===== config.mk =====
export PLATFORM = ihp-sg13g2
export DESIGN_NAME = in_halt_responder_flat
export DESIGN_NICKNAME = d
export VERILOG_FILES = /design/src/rtl/in_halt_responder_if.sv /design/src/rtl/in_halt_responder.sv /design/src/flat_wrapper.sv
export SDC_FILE = /design/constraint.sdc
export NUM_CORES = 1
export LEC_CHECK = 0
export BUFFER_PORTS_ARGS = -buffer_cell sg13g2_buf_2
export CAP_MARGIN = 20
export CORE_ASPECT_RATIO = 1.1
export CORE_MARGIN = 20
export CORE_UTILIZATION = 33
export DETAILED_ROUTE_END_ITERATION = 12
export GPL_ROUTABILITY_DRIVEN = 0
export PLACE_DENSITY_LB_ADDON = 0.3
export SLEW_MARGIN = 20
export SYNTH_ARGS = -nofsm -noshare
export SYNTH_HDL_FRONTEND = slang
export SYNTH_SLANG_ARGS = --single-unit

===== constraint.sdc =====
create_clock -name clock -period 1.4 [get_ports clock]
set_input_delay 0.42 -clock clock [delete_from_list [all_inputs] [get_ports clock]]
set_output_delay 0.42 -clock clock [all_outputs]
set_load 0.05 [all_outputs]

===== src/rtl/in_halt_responder_if.sv =====
// Handshake bundle between the control unit and the IN halt responder.
//   halt_req  : control unit -> responder, IN decoded (combinational Halt)
//   cpu_stall : responder -> CPU, hold PC and register-file write while high
//   in_valid  : responder -> CPU, one-cycle pulse, in_data must be written now
//   in_data   : responder -> CPU, latched switch value, zero-extended
// master = control unit / CPU side, slave = responder side.
interface in_halt_responder_if #(
  parameter int DATA_W = 32
);
  logic              halt_req;
  logic              cpu_stall;
  logic              in_valid;
  logic [DATA_W-1:0] in_data;

  modport master (
    output halt_req,
    input  cpu_stall,
    input  in_valid,
    input  in_data
  );

  modport slave (
    input  halt_req,
    output cpu_stall,
    output in_valid,
    output in_data
  );
endinterface


===== src/rtl/in_halt_responder.sv =====
// in_halt_responder
//   Responder side of the IN-instruction halt handshake. While the control unit
//   holds Halt, the CPU is stalled until the user has released Enter, pressed it
//   again cleanly, and the press has been debounced. The switch value is then
//   latched and the stall is dropped for exactly one cycle (in_valid), so the
//   register-file write and the PC advance share that single cycle.
// Ports
//   clock       : system clock, rising edge
//   reset       : synchronous, active-high
//   bus         : slave side of in_halt_responder_if (halt_req in;
//                 cpu_stall, in_valid, in_data out)
//   switches    : raw board switches, sampled only when the press is accepted
//   enter_btn   : raw Enter push-button, active-high, asynchronous
//   waiting_led : high while the responder is waiting on the user
module in_halt_responder #(
  parameter int DATA_W       = 32,
  parameter int SW_W         = 16,
  parameter int DEBOUNCE_CYC = 50000
) (
  input  logic                clock,
  input  logic                reset,
  in_halt_responder_if.slave  bus,
  input  logic [SW_W-1:0]     switches,
  input  logic                enter_btn,
  output logic                waiting_led
);

  localparam int CNT_W = $clog2(DEBOUNCE_CYC + 1);
  localparam logic [CNT_W-1:0] CNT_ZERO     = '0;
  localparam logic [CNT_W-1:0] CNT_ONE      = CNT_W'(1);
  localparam logic [CNT_W-1:0] CNT_FULL     = CNT_W'(DEBOUNCE_CYC);
  // In ARM the current sample is the last one needed when cnt already holds
  // DEBOUNCE_CYC-1 earlier low samples.
  localparam logic [CNT_W-1:0] CNT_ARM_LAST = CNT_W'(DEBOUNCE_CYC - 1);

  typedef enum logic [2:0] {
    ST_IDLE  = 3'd0,
    ST_ARM   = 3'd1,
    ST_WAIT  = 3'd2,
    ST_DEB   = 3'd3,
    ST_GRANT = 3'd4
  } state_t;

  state_t            state_reg;
  logic [CNT_W-1:0]  cnt_reg;
  logic [1:0]        sync_reg;
  logic [DATA_W-1:0] in_data_reg;
  logic              in_valid_reg;
  logic              waiting_led_reg;
  logic              enter_s;
  logic [DATA_W-1:0] sw_ext;

  // Second synchronizer flop is the only view of the button the FSM uses.
  assign enter_s = sync_reg[1];

  // Zero-extend the switches to a register-file word; written bit by bit so
  // that SW_W == DATA_W needs no zero-width replication.
  genvar gi;
  generate
    for (gi = 0; gi < DATA_W; gi++) begin : g_ext
      if (gi < SW_W) begin : g_sw
        assign sw_ext[gi] = switches[gi];
      end else begin : g_zero
        assign sw_ext[gi] = 1'b0;
      end
    end
  endgenerate

  always_ff @(posedge clock) begin
    if (reset) begin
      sync_reg        <= 2'b00;
      state_reg       <= ST_IDLE;
      cnt_reg         <= CNT_ZERO;
      in_data_reg     <= '0;
      in_valid_reg    <= 1'b0;
      waiting_led_reg <= 1'b0;
    end else begin
      sync_reg     <= {sync_reg[0], enter_btn};
      in_valid_reg <= 1'b0;

      case (state_reg)
        ST_IDLE: begin
          cnt_reg <= CNT_ZERO;
          if (bus.halt_req) begin
            state_reg       <= ST_ARM;
            waiting_led_reg <= 1'b1;
          end else begin
            waiting_led_reg <= 1'b0;
          end
        end

        // Require a debounced release first, so a press that was already
        // held when Halt rose can never be taken as the answer.
        ST_ARM: begin
          if (!bus.halt_req) begin
            state_reg       <= ST_IDLE;
            cnt_reg         <= CNT_ZERO;
            waiting_led_reg <= 1'b0;
          end else if (enter_s) begin
            cnt_reg <= CNT_ZERO;
          end else if (cnt_reg == CNT_ARM_LAST) begin
            state_reg <= ST_WAIT;
            cnt_reg   <= CNT_ZERO;
          end else begin
            cnt_reg <= cnt_reg + CNT_ONE;
          end
        end

        ST_WAIT: begin
          if (!bus.halt_req) begin
            state_reg       <= ST_IDLE;
            cnt_reg         <= CNT_ZERO;
            waiting_led_reg <= 1'b0;
          end else if (enter_s) begin
            // This high sample already counts toward the debounce window.
            state_reg <= ST_DEB;
            cnt_reg   <= CNT_ONE;
          end else begin
            cnt_reg <= CNT_ZERO;
          end
        end

        ST_DEB: begin
          if (!bus.halt_req) begin
            state_reg       <= ST_IDLE;
            cnt_reg         <= CNT_ZERO;
            waiting_led_reg <= 1'b0;
          end else if (!enter_s) begin
            // Bounce: go back and wait for the next rising level.
            state_reg <= ST_WAIT;
            cnt_reg   <= CNT_ZERO;
          end else if (cnt_reg == CNT_FULL) begin
            state_reg       <= ST_GRANT;
            cnt_reg         <= CNT_ZERO;
            in_data_reg     <= sw_ext;
            in_valid_reg    <= 1'b1;
            waiting_led_reg <= 1'b0;
          end else begin
            cnt_reg <= cnt_reg + CNT_ONE;
          end
        end

        // Single release cycle; a following IN must start over from IDLE.
        ST_GRANT: begin
          state_reg       <= ST_IDLE;
          cnt_reg         <= CNT_ZERO;
          waiting_led_reg <= 1'b0;
        end

        default: begin
          state_reg       <= ST_IDLE;
          cnt_reg         <= CNT_ZERO;
          waiting_led_reg <= 1'b0;
        end
      endcase
    end
  end

  // The stall is combinational on halt_req so the CPU freezes in the very
  // cycle Halt rises; only the GRANT cycle lets the instruction complete.
  assign bus.cpu_stall = bus.halt_req & (state_reg != ST_GRANT);
  assign bus.in_valid  = in_valid_reg;
  assign bus.in_data   = in_data_reg;
  assign waiting_led   = waiting_led_reg;

endmodule


===== src/flat_wrapper.sv =====
// flat-port wrapper written by rule: the top's interface ports become plain ports
module in_halt_responder_flat 
#(
  parameter int DATA_W       = 32,
  parameter int SW_W         = 16,
  parameter int DEBOUNCE_CYC = 50000
)
  (clock, reset, switches, enter_btn, waiting_led, bus_halt_req, bus_cpu_stall, bus_in_valid, bus_in_data);
  in_halt_responder_if #(.DATA_W(DATA_W)) bus_i ();
  input  logic clock;
  input  logic reset;
  input  logic [SW_W-1:0] switches;
  input  logic enter_btn;
  output logic waiting_led;
  input wire logic [$bits(bus_i.halt_req)-1:0] bus_halt_req;
  output wire logic [$bits(bus_i.cpu_stall)-1:0] bus_cpu_stall;
  output wire logic [$bits(bus_i.in_valid)-1:0] bus_in_valid;
  output wire logic [$bits(bus_i.in_data)-1:0] bus_in_data;
  assign bus_i.halt_req = bus_halt_req;
  assign bus_cpu_stall = bus_i.cpu_stall;
  assign bus_in_valid = bus_i.in_valid;
  assign bus_in_data = bus_i.in_data;
  in_halt_responder #(.DATA_W(DATA_W), .SW_W(SW_W), .DEBOUNCE_CYC(DEBOUNCE_CYC)) u_core (.clock(clock), .reset(reset), .bus(bus_i), .switches(switches), .enter_btn(enter_btn), .waiting_led(waiting_led));
endmodule

After elaboration in Yosys (flattened, before gate mapping) --
Cells that the tools add are included.
Cells by class: bitwise operators 4, eq/ne operators 14, add/subtract/negate cells 1, mux-type cells 26, reductions and logical operators 6
Operator list (count):
- $mux W16 | 7
- $pmux W16 S3 | 1
- $eq A16 B16 Y1 const B | 2
- $mux W3 | 9
- $add A16 B1 Y16 const B | 1
- $ne A3 B2 Y1 const B | 4
- $pmux W3 S4 | 1
- $mux W1 | 7
- $eq A3 B2 Y1 const B | 2
- $ne A3 B3 Y1 const B | 2
- $reduce_and A5 Y1 | 1
- $ne A2 B2 Y1 const B | 2
- $ne A4 B4 Y1 const B | 1
- $reduce_and A4 Y1 | 1
- $reduce_or A4 Y1 | 1
- $eq A3 B1 Y1 const B | 1
- $logic_not A3 Y1 | 1
- $not A1 Y1 | 3
- $pmux W1 S3 | 1
- $reduce_and A3 Y1 | 1
- $reduce_or A2 Y1 | 1
- $and A1 B1 Y1 | 1
Word-level totals: flip-flop bits (word level) 39, bits of input ports 20, word-level logic and storage cells 57, output and inout port bits 35

Logic depth before layout (Yosys ltp) --
Gate-level depths: netlist (run 1).
depth after elaboration 5, depth in mapped cells 8, gate-level depth less buffers 5

Worst setup path before layout (run 1) --
OpenSTA, ideal clock, no wires.
path kind in2reg, start in bus_halt_req, end reg u_core.in_data_reg[10], in the netlist u_core.bus.in_data[10], slack 0.125 ns, required time 1.276 ns, library setup time 0.124 ns, arrival 1.150 ns, path buffers 2, stages 7, cells stage by stage nand2b_1 -> nor2_1 -> nand4_1 -> buf_4 -> buf_16 -> mux2_1 -> nor2b_1
On the way: word-level cells in the longest chain between the ends 1
Ends and longest elaborated chain:
- start, declared | line flat_wrapper.sv:15 | input wire logic [$bits(bus_i.halt_req)-1:0] bus_halt_req;
- $reduce_and A4 Y1 (no line)
- end signal, assigned | line in_halt_responder.sv:135 | in_data_reg <= sw_ext;
- end, declared | line in_halt_responder.sv:47 | logic [DATA_W-1:0] in_data_reg;
Every way passes these cells. A chain may end at the register's enable or synchronous reset.

Final worst setup path (run 1) --
start reg u_core.cnt_reg[12], end reg u_core.in_data_reg[13], in the netlist u_core.bus.in_data[13]
On the way: word-level cells in the longest chain between the ends 2
Ends and longest elaborated chain:
- start, declared | line in_halt_responder.sv:45 | logic [CNT_W-1:0] cnt_reg;
- start signal, assigned | line in_halt_responder.sv:105 | cnt_reg <= cnt_reg + CNT_ONE;
- start signal, assigned | line in_halt_responder.sv:139 | cnt_reg <= cnt_reg + CNT_ONE;
- $eq A16 B16 Y1 | line in_halt_responder.sv:132 | end else if (cnt_reg == CNT_FULL) begin
- $reduce_and A4 Y1 (no line)
Every way passes these cells.

==> results of run 1 <==
## cells in the final DEF, fill, tap and decap left out, drive strengths merged
master	Yosys	final
a21o	1	1
nand2	9	9
tielo	1	16
a21oi	5	5
buf	24	69
and2	2	2
nand2b	7	7
o21ai	5	5
mux2	16	16
and3	2	2
dfrbpq	39	39
nor4	2	2
inv	9	10
nor2b	19	19
and4	1	1
tiehi	1	39
xor2	4	4
nand3	8	8
nand4	4	4
nor2	27	27
nor3	9	9
xnor2	11	11
or2	4	4
a221oi	4	4
## critical path: cells and delay by family (launching register included)
kind,cells,cell delay (ns)
DFF,1,0.20
and+or+nand+nor,4,0.64
muxes,1,0.15
buffers and inverters,1,0.16
## cells in the mapped netlist
library cell and count:
xor2_1 4, nand2b_1 7, nor4_2 2, nand3_1 8, tielo 1, and4_1 1
nor3_1 9, mux2_1 16, a21o_1 1, dfrbpq_1 39, a221oi_1 4, inv_1 9
buf_16 1, nor2b_1 19, nand4_1 4, tiehi 1, and3_1 2, nor2_1 27
and2_1 2, xnor2_1 11, buf_4 3, buf_1 20, or2_1 4, nand2_1 7
nand2_2 2, a21oi_1 5, o21ai_1 5
## logic make-up after synthesis
kind of cell | after synthesis | synth area share [%]
flip-flops | 39 | 51.39
AND/OR/NAND/NOR | 94 | 22.60
multiplexers | 16 | 7.809
AO/OA/AOI/OAI | 15 | 4.344
buffers and inverters | 33 | 7.613
XOR/XNOR | 15 | 5.857
other | 2 | 0.3904
## layout make-up
cell class	count	area, um^2	share of cell area (%)
tie	55	399.2	8.814
inverter	9	48.99	1.082
timing repair buffer	60	524.4	11.58
multi-input combinational	140	1510	33.33
clock inverter	1	5.443	0.1202
sequential	39	1911	42.19
clock buffer	9	130.6	2.885
## report_power, final
| group | switching (W) | internal, W |
|---|---|---|
| sequential | 0.00000301 | 0.00151 |
| combinational | 0.0000953 | 0.0000344 |
| clock | 0.000241 | 0.000237 |
## layer usage
layer | GRT usage, % | vias up | part of all wire [%]
Metal1 | - | 864 | -
Metal2 | 10.17 | 590 | 55
Metal3 | 6.668 | 10 | 44
Metal4 | 0 | 0 | 0.56
Metal5 | 0 | - | 0
## final timing paths
path,startpoint,endpoint,cells after the start,slack [ns]
max reg2reg,u_core.cnt_reg[12]$_SDFF_PP0_,u_core.bus.in_data[13]$_SDFFE_PP0P_,6,0.13
min reg2reg,u_core.sync_reg[0]$_SDFF_PP0_,u_core.sync_reg[1]$_SDFF_PP0_,1,0.26
min,u_core.sync_reg[0]$_SDFF_PP0_,u_core.sync_reg[1]$_SDFF_PP0_,1,0.26
max,u_core.cnt_reg[12]$_SDFF_PP0_,u_core.bus.in_data[13]$_SDFFE_PP0P_,6,0.13
## per-stage QoR
step,worst slack [ns],hold slack [ns],cells,total power [W],util (%)
after floorplan,0.1252,0.2464,267,0.001634,-
after global placement,0.006171,0.2504,303,0.001660,41.16
after CTS,0.06280,0.2616,313,0.002144,42.43
after global routing,0.01992,0.2675,313,0.002198,42.45
final,0.1314,0.2600,313,0.002124,42.45
after detailed placement,0.008247,0.2527,303,0.001661,41.16
## timing repair
| item | in CTS | in global routing |
|---|---|---|
| endpoints found under the hold margin | 0 | 0 |
| resized for setup | 0 | 1 |
| endpoints found under the setup margin | 0 | 1 |
==> flow_summary.toml, run 1 <==
[synth]
ys_seq_area_share_pct = 51.39
synth_area_leader_cell = "dfrbpq_1"
synthCells = 214
synth_top_cell_area_share_pct = 51.39
synth_area_per_cell_um2 = 17.37
synth.area.top_cells = "dfrbpq_1, mux2_1, nor2_1, nor2b_1, xnor2_1"
yosys_warnings = 1
syn-cell-area_mm2 = 0.003718
synth.distinct_cells = 27
yosys_register_bits = 39

[clock_tree]
path_clk_slew_ns = 0.04
worstSkewPairLatency_ns = 0.22
clock_path_buffers = 2
cts_hold_buf = 0
ctsRootBufferMaster = "buf_4"
numCtsBuffers = 9
cts_sinks = 39
post-cts-setup-buffers = 0
htreeDepth = 3
cts_tree = "built"

[die]
dieArea_mm2 = 0.02137
tap_cells = 0
rows = 28
die_x_um = 141.2
core_mm2 = 0.01067
die_h_um = 151.3
start_util_pct = 34.85
ios = 55

[grt]
grt_pass1_vias = 1523
antenna_found_initial = 0
overflow = 0
grt_max_degree = 9
grt_first_pass_wirelength_mm = 9.547
grtUsageTotal_pct = 4.119

[place]
dp_hpwl_mm = 4.914
placed_cell_area_mm2 = 0.004391
port_buffers = 38

[routing]
wl_mm = 6.046
antenna_left = 0
wl_metal2_mm = 3.330
drt_first_pass_iters = 4
drcViolationCount = 0
wl_per_cell_um = 19.32
metal4_wirelength_um = 34
vias = 1464
dr_wl_metal3_mm = 2.681
drtIter0Drc = 72
viasPerCell = 4.677

[critical_path]
path_cells = "or2_1 -> nor4_2 -> nand4_1 -> buf_2 -> mux2_1 -> nor2b_1"
end_kind = "flop"
worstPathArrival_ns = 1.37
start_kind = "flop"
path_max_fanout = 4
max_stage_delay_ns = 0.23
crit_type = "reg2reg"
cpMaxStageDelayCell = "nand4_1"
worstPathRequired_ns = 1.50

[status]
status = "finished, final reports clean"

[power_and_ir_drop]
power_density_mw_per_mm2 = 469.1
p_leak_nw = 397.5
vdd_drop_max_mv = 4.289

[timing]
max_slew.worst_pin.slew_ns = 0.1921
fin_crit_sh_pct = 90.62
drv_fanout = 0
tns_ns = 0
period_needed_ns = 1.269
fin_skew_ns = 0.004426
grt_setup_unrepaired = "no"
setup_viol = 0
drv_slew = 0
clock.fmax_mhz = 788.3
hold_violations = 0
relSlewSlack_pct = 92.34

[cells_and_area]
drive_gt1_share_pct = 17.89
layout.nets = 334
diodes = 0
stdcell_area_mm2 = 0.004529
syn_to_final_growth_pct = 21.82
fillCellCount = 682

[hold_path]
hold_class = "reg2reg"

[run]
maxCapViolations = 0
No activity file was read; power rests on OpenSTA's default activity.
==> run 2, diff against run 1 <==
--- a/config.mk
+++ b/config.mk
@@ -5,12 +5,12 @@
 export SDC_FILE = /design/constraint.sdc
 export NUM_CORES = 1
 export LEC_CHECK = 0
-export BUFFER_PORTS_ARGS = -buffer_cell sg13g2_buf_2
 export CAP_MARGIN = 20
 export CORE_ASPECT_RATIO = 1.1
 export CORE_MARGIN = 20
 export CORE_UTILIZATION = 33
 export DETAILED_ROUTE_END_ITERATION = 12
+export DONT_BUFFER_PORTS = 1
 export GPL_ROUTABILITY_DRIVEN = 0
 export PLACE_DENSITY_LB_ADDON = 0.3
 export SLEW_MARGIN = 20
==> run 2 against run 1 <==
  * Flip-flop and latch count unchanged
  * Critical endpoint is now u_core.bus.in_data[3]$_SDFFE_PP0P_
  * First-iteration DRC count up 40%
  * Routed wire length down 3.1%
  * Critical path depth up 1
  * Clock power up 1%
  * Core utilization down 3.3 points
  * Largest cell class unchanged
  * Global-route usage down 0.084 points
  * Cell count down 14%
  * Clock-buffer cell count unchanged
  * Register-to-register slack about the same
  * Via count down 9.4%
  * Worst hold slack worse by 0.013 ns
==> flow_summary.toml, run 2 (same netlist as run 1, synthesis figures left out) <==
[clock_tree]
cts_sinks = 39
cts_hold_buf = 0
path_clk_slew_ns = 0.04
worstSkewPairLatency_ns = 0.22
ctsRootBufferMaster = "buf_4"
clock_path_buffers = 2
numCtsBuffers = 9
htreeDepth = 3
cts_tree = "built"
post-cts-setup-buffers = 0

[timing]
relSlewSlack_pct = 89.52
tns_ns = 0
drv_slew = 0
grt_setup_unrepaired = "no"
hold_violations = 0
clock.fmax_mhz = 792.6
fin_crit_sh_pct = 90.11
fin_skew_ns = 0.003687
period_needed_ns = 1.262
drv_fanout = 0
max_slew.worst_pin.slew_ns = 0.2627
setup_viol = 0

[routing]
antenna_left = 0
drtIter0Drc = 101
wl_per_cell_um = 21.71
drcViolationCount = 0
wl_mm = 5.861
viasPerCell = 4.911
drt_first_pass_iters = 4
vias = 1326

[grt]
antenna_found_initial = 0
grtUsageTotal_pct = 4.035
grt_pass1_vias = 1377
grt_first_pass_wirelength_mm = 9.216
grt_max_degree = 24
overflow = 0

[power_and_ir_drop]
power_density_mw_per_mm2 = 503.6
p_leak_nw = 413.8
vdd_drop_max_mv = 3.641

[critical_path]
max_stage_delay_ns = 0.20
end_kind = "flop"
path_max_fanout = 8
worstPathArrival_ns = 1.37
reg2reg_depth = 7
cpMaxStageDelayCell = "dfrbpq_1"
r2r_slack_ns = 0.14
worstPathRequired_ns = 1.50
path_cells = "or2_1 -> nor4_2 -> nand4_1 -> buf_8 -> buf_8 -> mux2_1 -> nor2b_1"
crit_start = "u_core.cnt_reg[12]$_SDFF_PP0_"
worstSetupPathDepth = 7
cp_num_buf_inv = 2
cp_common_cell = "buf_8"
regToRegStartpoint = "u_core.cnt_reg[12]$_SDFF_PP0_"
start_kind = "flop"
crit_type = "reg2reg"
crit_family = "simple AND/OR/NAND/NOR gates"
endpoint = "u_core.bus.in_data[3]$_SDFFE_PP0P_"
r2r_end = "u_core.bus.in_data[3]$_SDFFE_PP0P_"

[run]
maxCapViolations = 0

[cells_and_area]
fillCellCount = 684
multi_input_area_mm2 = 0.001510
regArea_mm2 = 0.001911
final_cell_mix = "dfrbpq_1, tiehi, nor2_1, nor2b_1"
syn_to_final_growth_pct = 12.25
layout.nets = 291
finalNonFillerCells = 270
diodes = 0
drive_gt1_share_pct = 7.037
stdcell_area_mm2 = 0.004173

[die]
die_x_um = 141.2
core_mm2 = 0.01067
die_h_um = 151.3
rows = 28
start_util_pct = 34.85
dieArea_mm2 = 0.02137
ios = 55
tap_cells = 0

[place]
dp_cells = 260
port_buffers = 0
dp_hpwl_mm = 4.613
placed_cell_area_mm2 = 0.004035

[hold_path]
hold_class = "in2reg"

[status]
status = "finished, final reports clean"
## run 2: changes by cell type in the layout (fill, tap and decap cells not counted)
cell   previous run  this run
buf_1            17        11
buf_2            41         3
buf_4            11        10
buf_8             0         2
## run 2: repair_timing
item | CTS | global route
resized for setup | 0 | 1
endpoints found under the setup margin | 0 | 1
endpoints found under the hold margin | 0 | 0
## run 2: how the worst min path moves through the flow
| stage | from | end | slack, ns | cells after the start |
|---|---|---|---|---|
| 2_1_floorplan | u_core.sync_reg[0]$_SDFF_PP0_ | u_core.sync_reg[1]$_SDFF_PP0_ | 0.25 | 1 |
| 3_3_place_gp | u_core.sync_reg[0]$_SDFF_PP0_ | u_core.sync_reg[1]$_SDFF_PP0_ | 0.25 | 1 |
| 3_5_place_dp | u_core.sync_reg[0]$_SDFF_PP0_ | u_core.sync_reg[1]$_SDFF_PP0_ | 0.25 | 1 |
| 4_1_cts | reset | u_core.bus.in_data[10]$_SDFFE_PP0P_ | 0.24 | 1 |
| 5_1_grt | reset | u_core.bus.in_data[14]$_SDFFE_PP0P_ | 0.22 | 1 |
| 6_report | reset | u_core.bus.in_data[5]$_SDFFE_PP0P_ | 0.25 | 1 |
## run 2: stage by stage
step / worst slack [ns] / power (W) / hold WS [ns] / utilization (%)
after floorplan: 0.1252 / 0.001634 / 0.2464 / -
after global placement: 0.05629 / 0.001631 / 0.2515 / 37.82
after detailed placement: 0.04561 / 0.001632 / 0.2531 / 37.82
after CTS: 0.07756 / 0.002125 / 0.2388 / 39.10
after global routing: 0.02962 / 0.002179 / 0.2205 / 39.12
final: 0.1384 / 0.002102 / 0.2466 / 39.12
## run 2: routing by layer
metal   up-vias  track usage (%)  wire length, um
Metal2      531            10.39             3174
Metal5        -                0                0
Metal3       13            6.202             2596
Metal1      782                -                -
Metal4        0                0               90
## run 2: power by group
group | internal [W] | switching [W]
Clock | 0.000238 | 0.000247
Combinational | 0.0000162 | 0.0000784
Sequential | 0.00151 | 0.00000846
Total | 0.00177 | 0.000334
## run 2: area by class of cell
class / instances / share of cell area [%]
clock buffer: 9 / 3.130
sequential: 39 / 45.78
inverter: 9 / 1.174
tie: 55 / 9.565
clock inverter: 1 / 0.1304
multi-input combinational: 140 / 36.17
timing repair buffer: 17 / 4.043
==> run 3, diff against run 2 <==
--- a/config.mk
+++ b/config.mk
@@ -5,6 +5,7 @@
 export SDC_FILE = /design/constraint.sdc
 export NUM_CORES = 1
 export LEC_CHECK = 0
+export ABC_AREA = 1
 export CAP_MARGIN = 20
 export CORE_ASPECT_RATIO = 1.1
 export CORE_MARGIN = 20
@@ -12,6 +13,7 @@
 export DETAILED_ROUTE_END_ITERATION = 12
 export DONT_BUFFER_PORTS = 1
 export GPL_ROUTABILITY_DRIVEN = 0
+export MAX_ROUTING_LAYER = Metal4
 export PLACE_DENSITY_LB_ADDON = 0.3
 export SLEW_MARGIN = 20
 export SYNTH_ARGS = -nofsm -noshare
==> constraint.sdc (replaced) <==
create_clock -name clock -period 1.3 [get_ports clock]
set_input_delay 0.39 -clock clock [delete_from_list [all_inputs] [get_ports clock]]
set_output_delay 0.39 -clock clock [all_outputs]
set_load 0.05 [all_outputs]
==> run 3 against run 2 <==
  * Worst hold slack got worse by 0.031 ns
  * First-iteration DRC count shrank 65%
  * Sequential power rose by 11%
  * Clock-buffer cell count is the same
  * Critical path depth increased by 2
  * Register-to-register slack worse by 0.11 ns
  * Sequential share of layout area down 0.40 points
  * Non-clock buffer count rose by 23
  * Die area down 4.7%
  * Clock power up 8.0%
  * Combinational power grew 130%
  * Global-route usage is 1.8 points higher
  * Critical endpoint is now u_core.cnt_reg[15]$_SDFF_PP0_
==> flow_summary.toml, run 3 <==
[status]
status = "finished, final reports clean"

[timing]
clock.fmax_mhz = 785.4
fin_crit_sh_pct = 97.94
max_slew.worst_pin.slew_ns = 0.2577
relSlewSlack_pct = 89.72
period_needed_ns = 1.273
setup_slack_ns = 0.02679
tns_ns = 0
fin_skew_ns = 0.007024
hold_violations = 0
grt_setup_unrepaired = "yes"
drv_slew = 0
drv_fanout = 0
whs_ns = 0.2154
setup_viol = 0

[synth]
synth.distinct_cells = 23
ys.flop_type = "dfrbpq_1"
yosys_warnings = 1
synthSimpleGateAreaFrac_pct = 20.92
yosys_register_bits = 39
synth-compound-area-share_pct = 11.79
synth_commonest_cells = "inv_1, dfrbpq_1, nor2_1, buf_1, o21ai_1"
synth_area_leader_cell = "dfrbpq_1"
synthCells = 235
yosysMostFrequentCell = "inv_1"
syn-cell-area_mm2 = 0.003478
synth_area_per_cell_um2 = 14.80
synth_top_cell_area_share_pct = 54.93
synth_comb_area_leader = "simple AND/OR/NAND/NOR gates"
synthMuxAreaShare_pct = 0
ys_seq_area_share_pct = 54.93
synth_xor_area_share_pct = 0.4173
synth.area.top_cells = "dfrbpq_1, inv_1, o21ai_1, a21oi_1, nor2_1"

[cells_and_area]
finalNonFillerCells = 315
diodes = 0
layout.nets = 336
syn_to_final_growth_pct = 21.49
final_common_cell = "inv_1"
final_cell_mix = "inv_1, tiehi, dfrbpq_1, buf_1, nor2_1"
multi_input_area_mm2 = 0.001185
regArea_mm2 = 0.001918
drive_gt1_share_pct = 11.75
fillCellCount = 659

[hold_path]
hold_class = "in2reg"

[power_and_ir_drop]
vdd_drop_max_mv = 4.762
p_leak_nw = 361.6
power_density_mw_per_mm2 = 574.7

[routing]
drtIter0Drc = 35
drcViolationCount = 0
wl_mm = 5.987
antenna_left = 0
viasPerCell = 4.784
vias = 1507
drt_first_pass_iters = 4
wl_per_cell_um = 19.01

[critical_path]
crit_type = "reg2reg"
worstPathRequired_ns = 1.41
end_kind = "flop"
start_kind = "flop"
path_cells = "inv_2 -> nor3_2 -> nand4_1 -> nor3_2 -> nand4_1 -> nor3_2 -> nand2_2 -> nand2b_2 -> nor2b_2"
cp_common_cell = "nor3_2"
path_max_fanout = 4
worstPathArrival_ns = 1.38
cp_num_buf_inv = 1
crit_family = "simple AND/OR/NAND/NOR gates"
max_stage_delay_ns = 0.21
cpMaxStageDelayCell = "dfrbpq_2"

[grt]
grt_max_degree = 9
grt_pass1_vias = 1548
antenna_found_initial = 0
overflow = 0
grt_first_pass_wirelength_mm = 9.223
grtUsageTotal_pct = 5.824

[clock_tree]
path_clk_slew_ns = 0.05
cts_sinks = 39
ctsRootBufferMaster = "buf_4"
numCtsBuffers = 9
htreeDepth = 3
clock_path_buffers = 2
worstSkewPairLatency_ns = 0.23
cts_tree = "built"

[die]
die_h_um = 147.7
tap_cells = 0
start_util_pct = 34.98
dieArea_mm2 = 0.02036
ios = 55
die_x_um = 137.9
rows = 27
core_mm2 = 0.009945

[place]
dp_cells = 301
place_ws_ns = -0.03718
port_buffers = 0
dp_hpwl_mm = 4.919

[run]
maxCapViolations = 0
[run 3: what timing repair did]
item                                    CTS  global route
hold endpoints to repair                  0             0
pin swaps                                 0             2
endpoints found under the setup margin    1            26
setup buffers                             0             4
hold buffers                              0             0
resized for setup                         1            10
[run 3: final cells by class]
type,instances,area share (%)
clock inverters,1,0.1288
clock buffers,9,3.091
repair buffers,40,8.287
multi-input cells,128,28.04
tie cells,55,9.446
inverters,43,5.625
flip-flops and latches,39,45.38
[run 3: worst register-to-register path, stage delays in order, from the launching register on]
cell and delay, ns:
dfrbpq_2 0.21, inv_2 0.04, nor3_2 0.10, nand4_1 0.15, nor3_2 0.13, nand4_1 0.17
nor3_2 0.16, nand2_2 0.08, nand2b_2 0.04, nor2b_2 0.09
[run 3: per-layer routing]
| metal | vias to the layer above | GRT usage, % | share of wire, % | wire [um] |
|---|---|---|---|---|
| Metal4 | 0 | 0.1393 | 1.5 | 89 |
| Metal3 | 17 | 6.744 | 44 | 2663 |
| Metal5 | - | - | 0 | 0 |
| Metal2 | 611 | 10.26 | 54 | 3234 |
| Metal1 | 879 | - | - | - |
[run 3: metrics by stage]
step	cell area (um^2)	util [%]	power [W]
after floorplan	3874	-	0.001884
after global placement	4017	40.39	0.001918
after detailed placement	4017	40.39	0.001916
after CTS	4155	41.78	0.002441
after global routing	4226	42.49	0.002521
final	4226	42.49	0.002428
[run 3: worst paths after layout]
check | end | slack [ns] | depth (start not counted) | start
max reg2reg | u_core.cnt_reg[15]$_SDFF_PP0_ | 0.03 | 9 | u_core.cnt_reg[2]$_SDFF_PP0_
min | u_core.bus.in_valid$_SDFF_PP0_ | 0.22 | 1 | reset
max | u_core.cnt_reg[15]$_SDFF_PP0_ | 0.03 | 9 | u_core.cnt_reg[2]$_SDFF_PP0_
min reg2reg | u_core.sync_reg[1]$_SDFF_PP0_ | 0.26 | 1 | u_core.sync_reg[0]$_SDFF_PP0_
[run 3: kinds of logic (layout without fill, tap and decap cells)]
logic type	after synthesis	in the layout
other cells	2	55
flops	39	39
xor+xnor	1	1
simple gates	82	82
buf+inv	66	93
compound gates	45	45
[run 3: power breakdown]
part           internal, W  switching [W]  total, W
Combinational    0.0000604       0.000157  0.000218
Sequential         0.00166      0.0000250   0.00169
Clock             0.000256       0.000268  0.000524
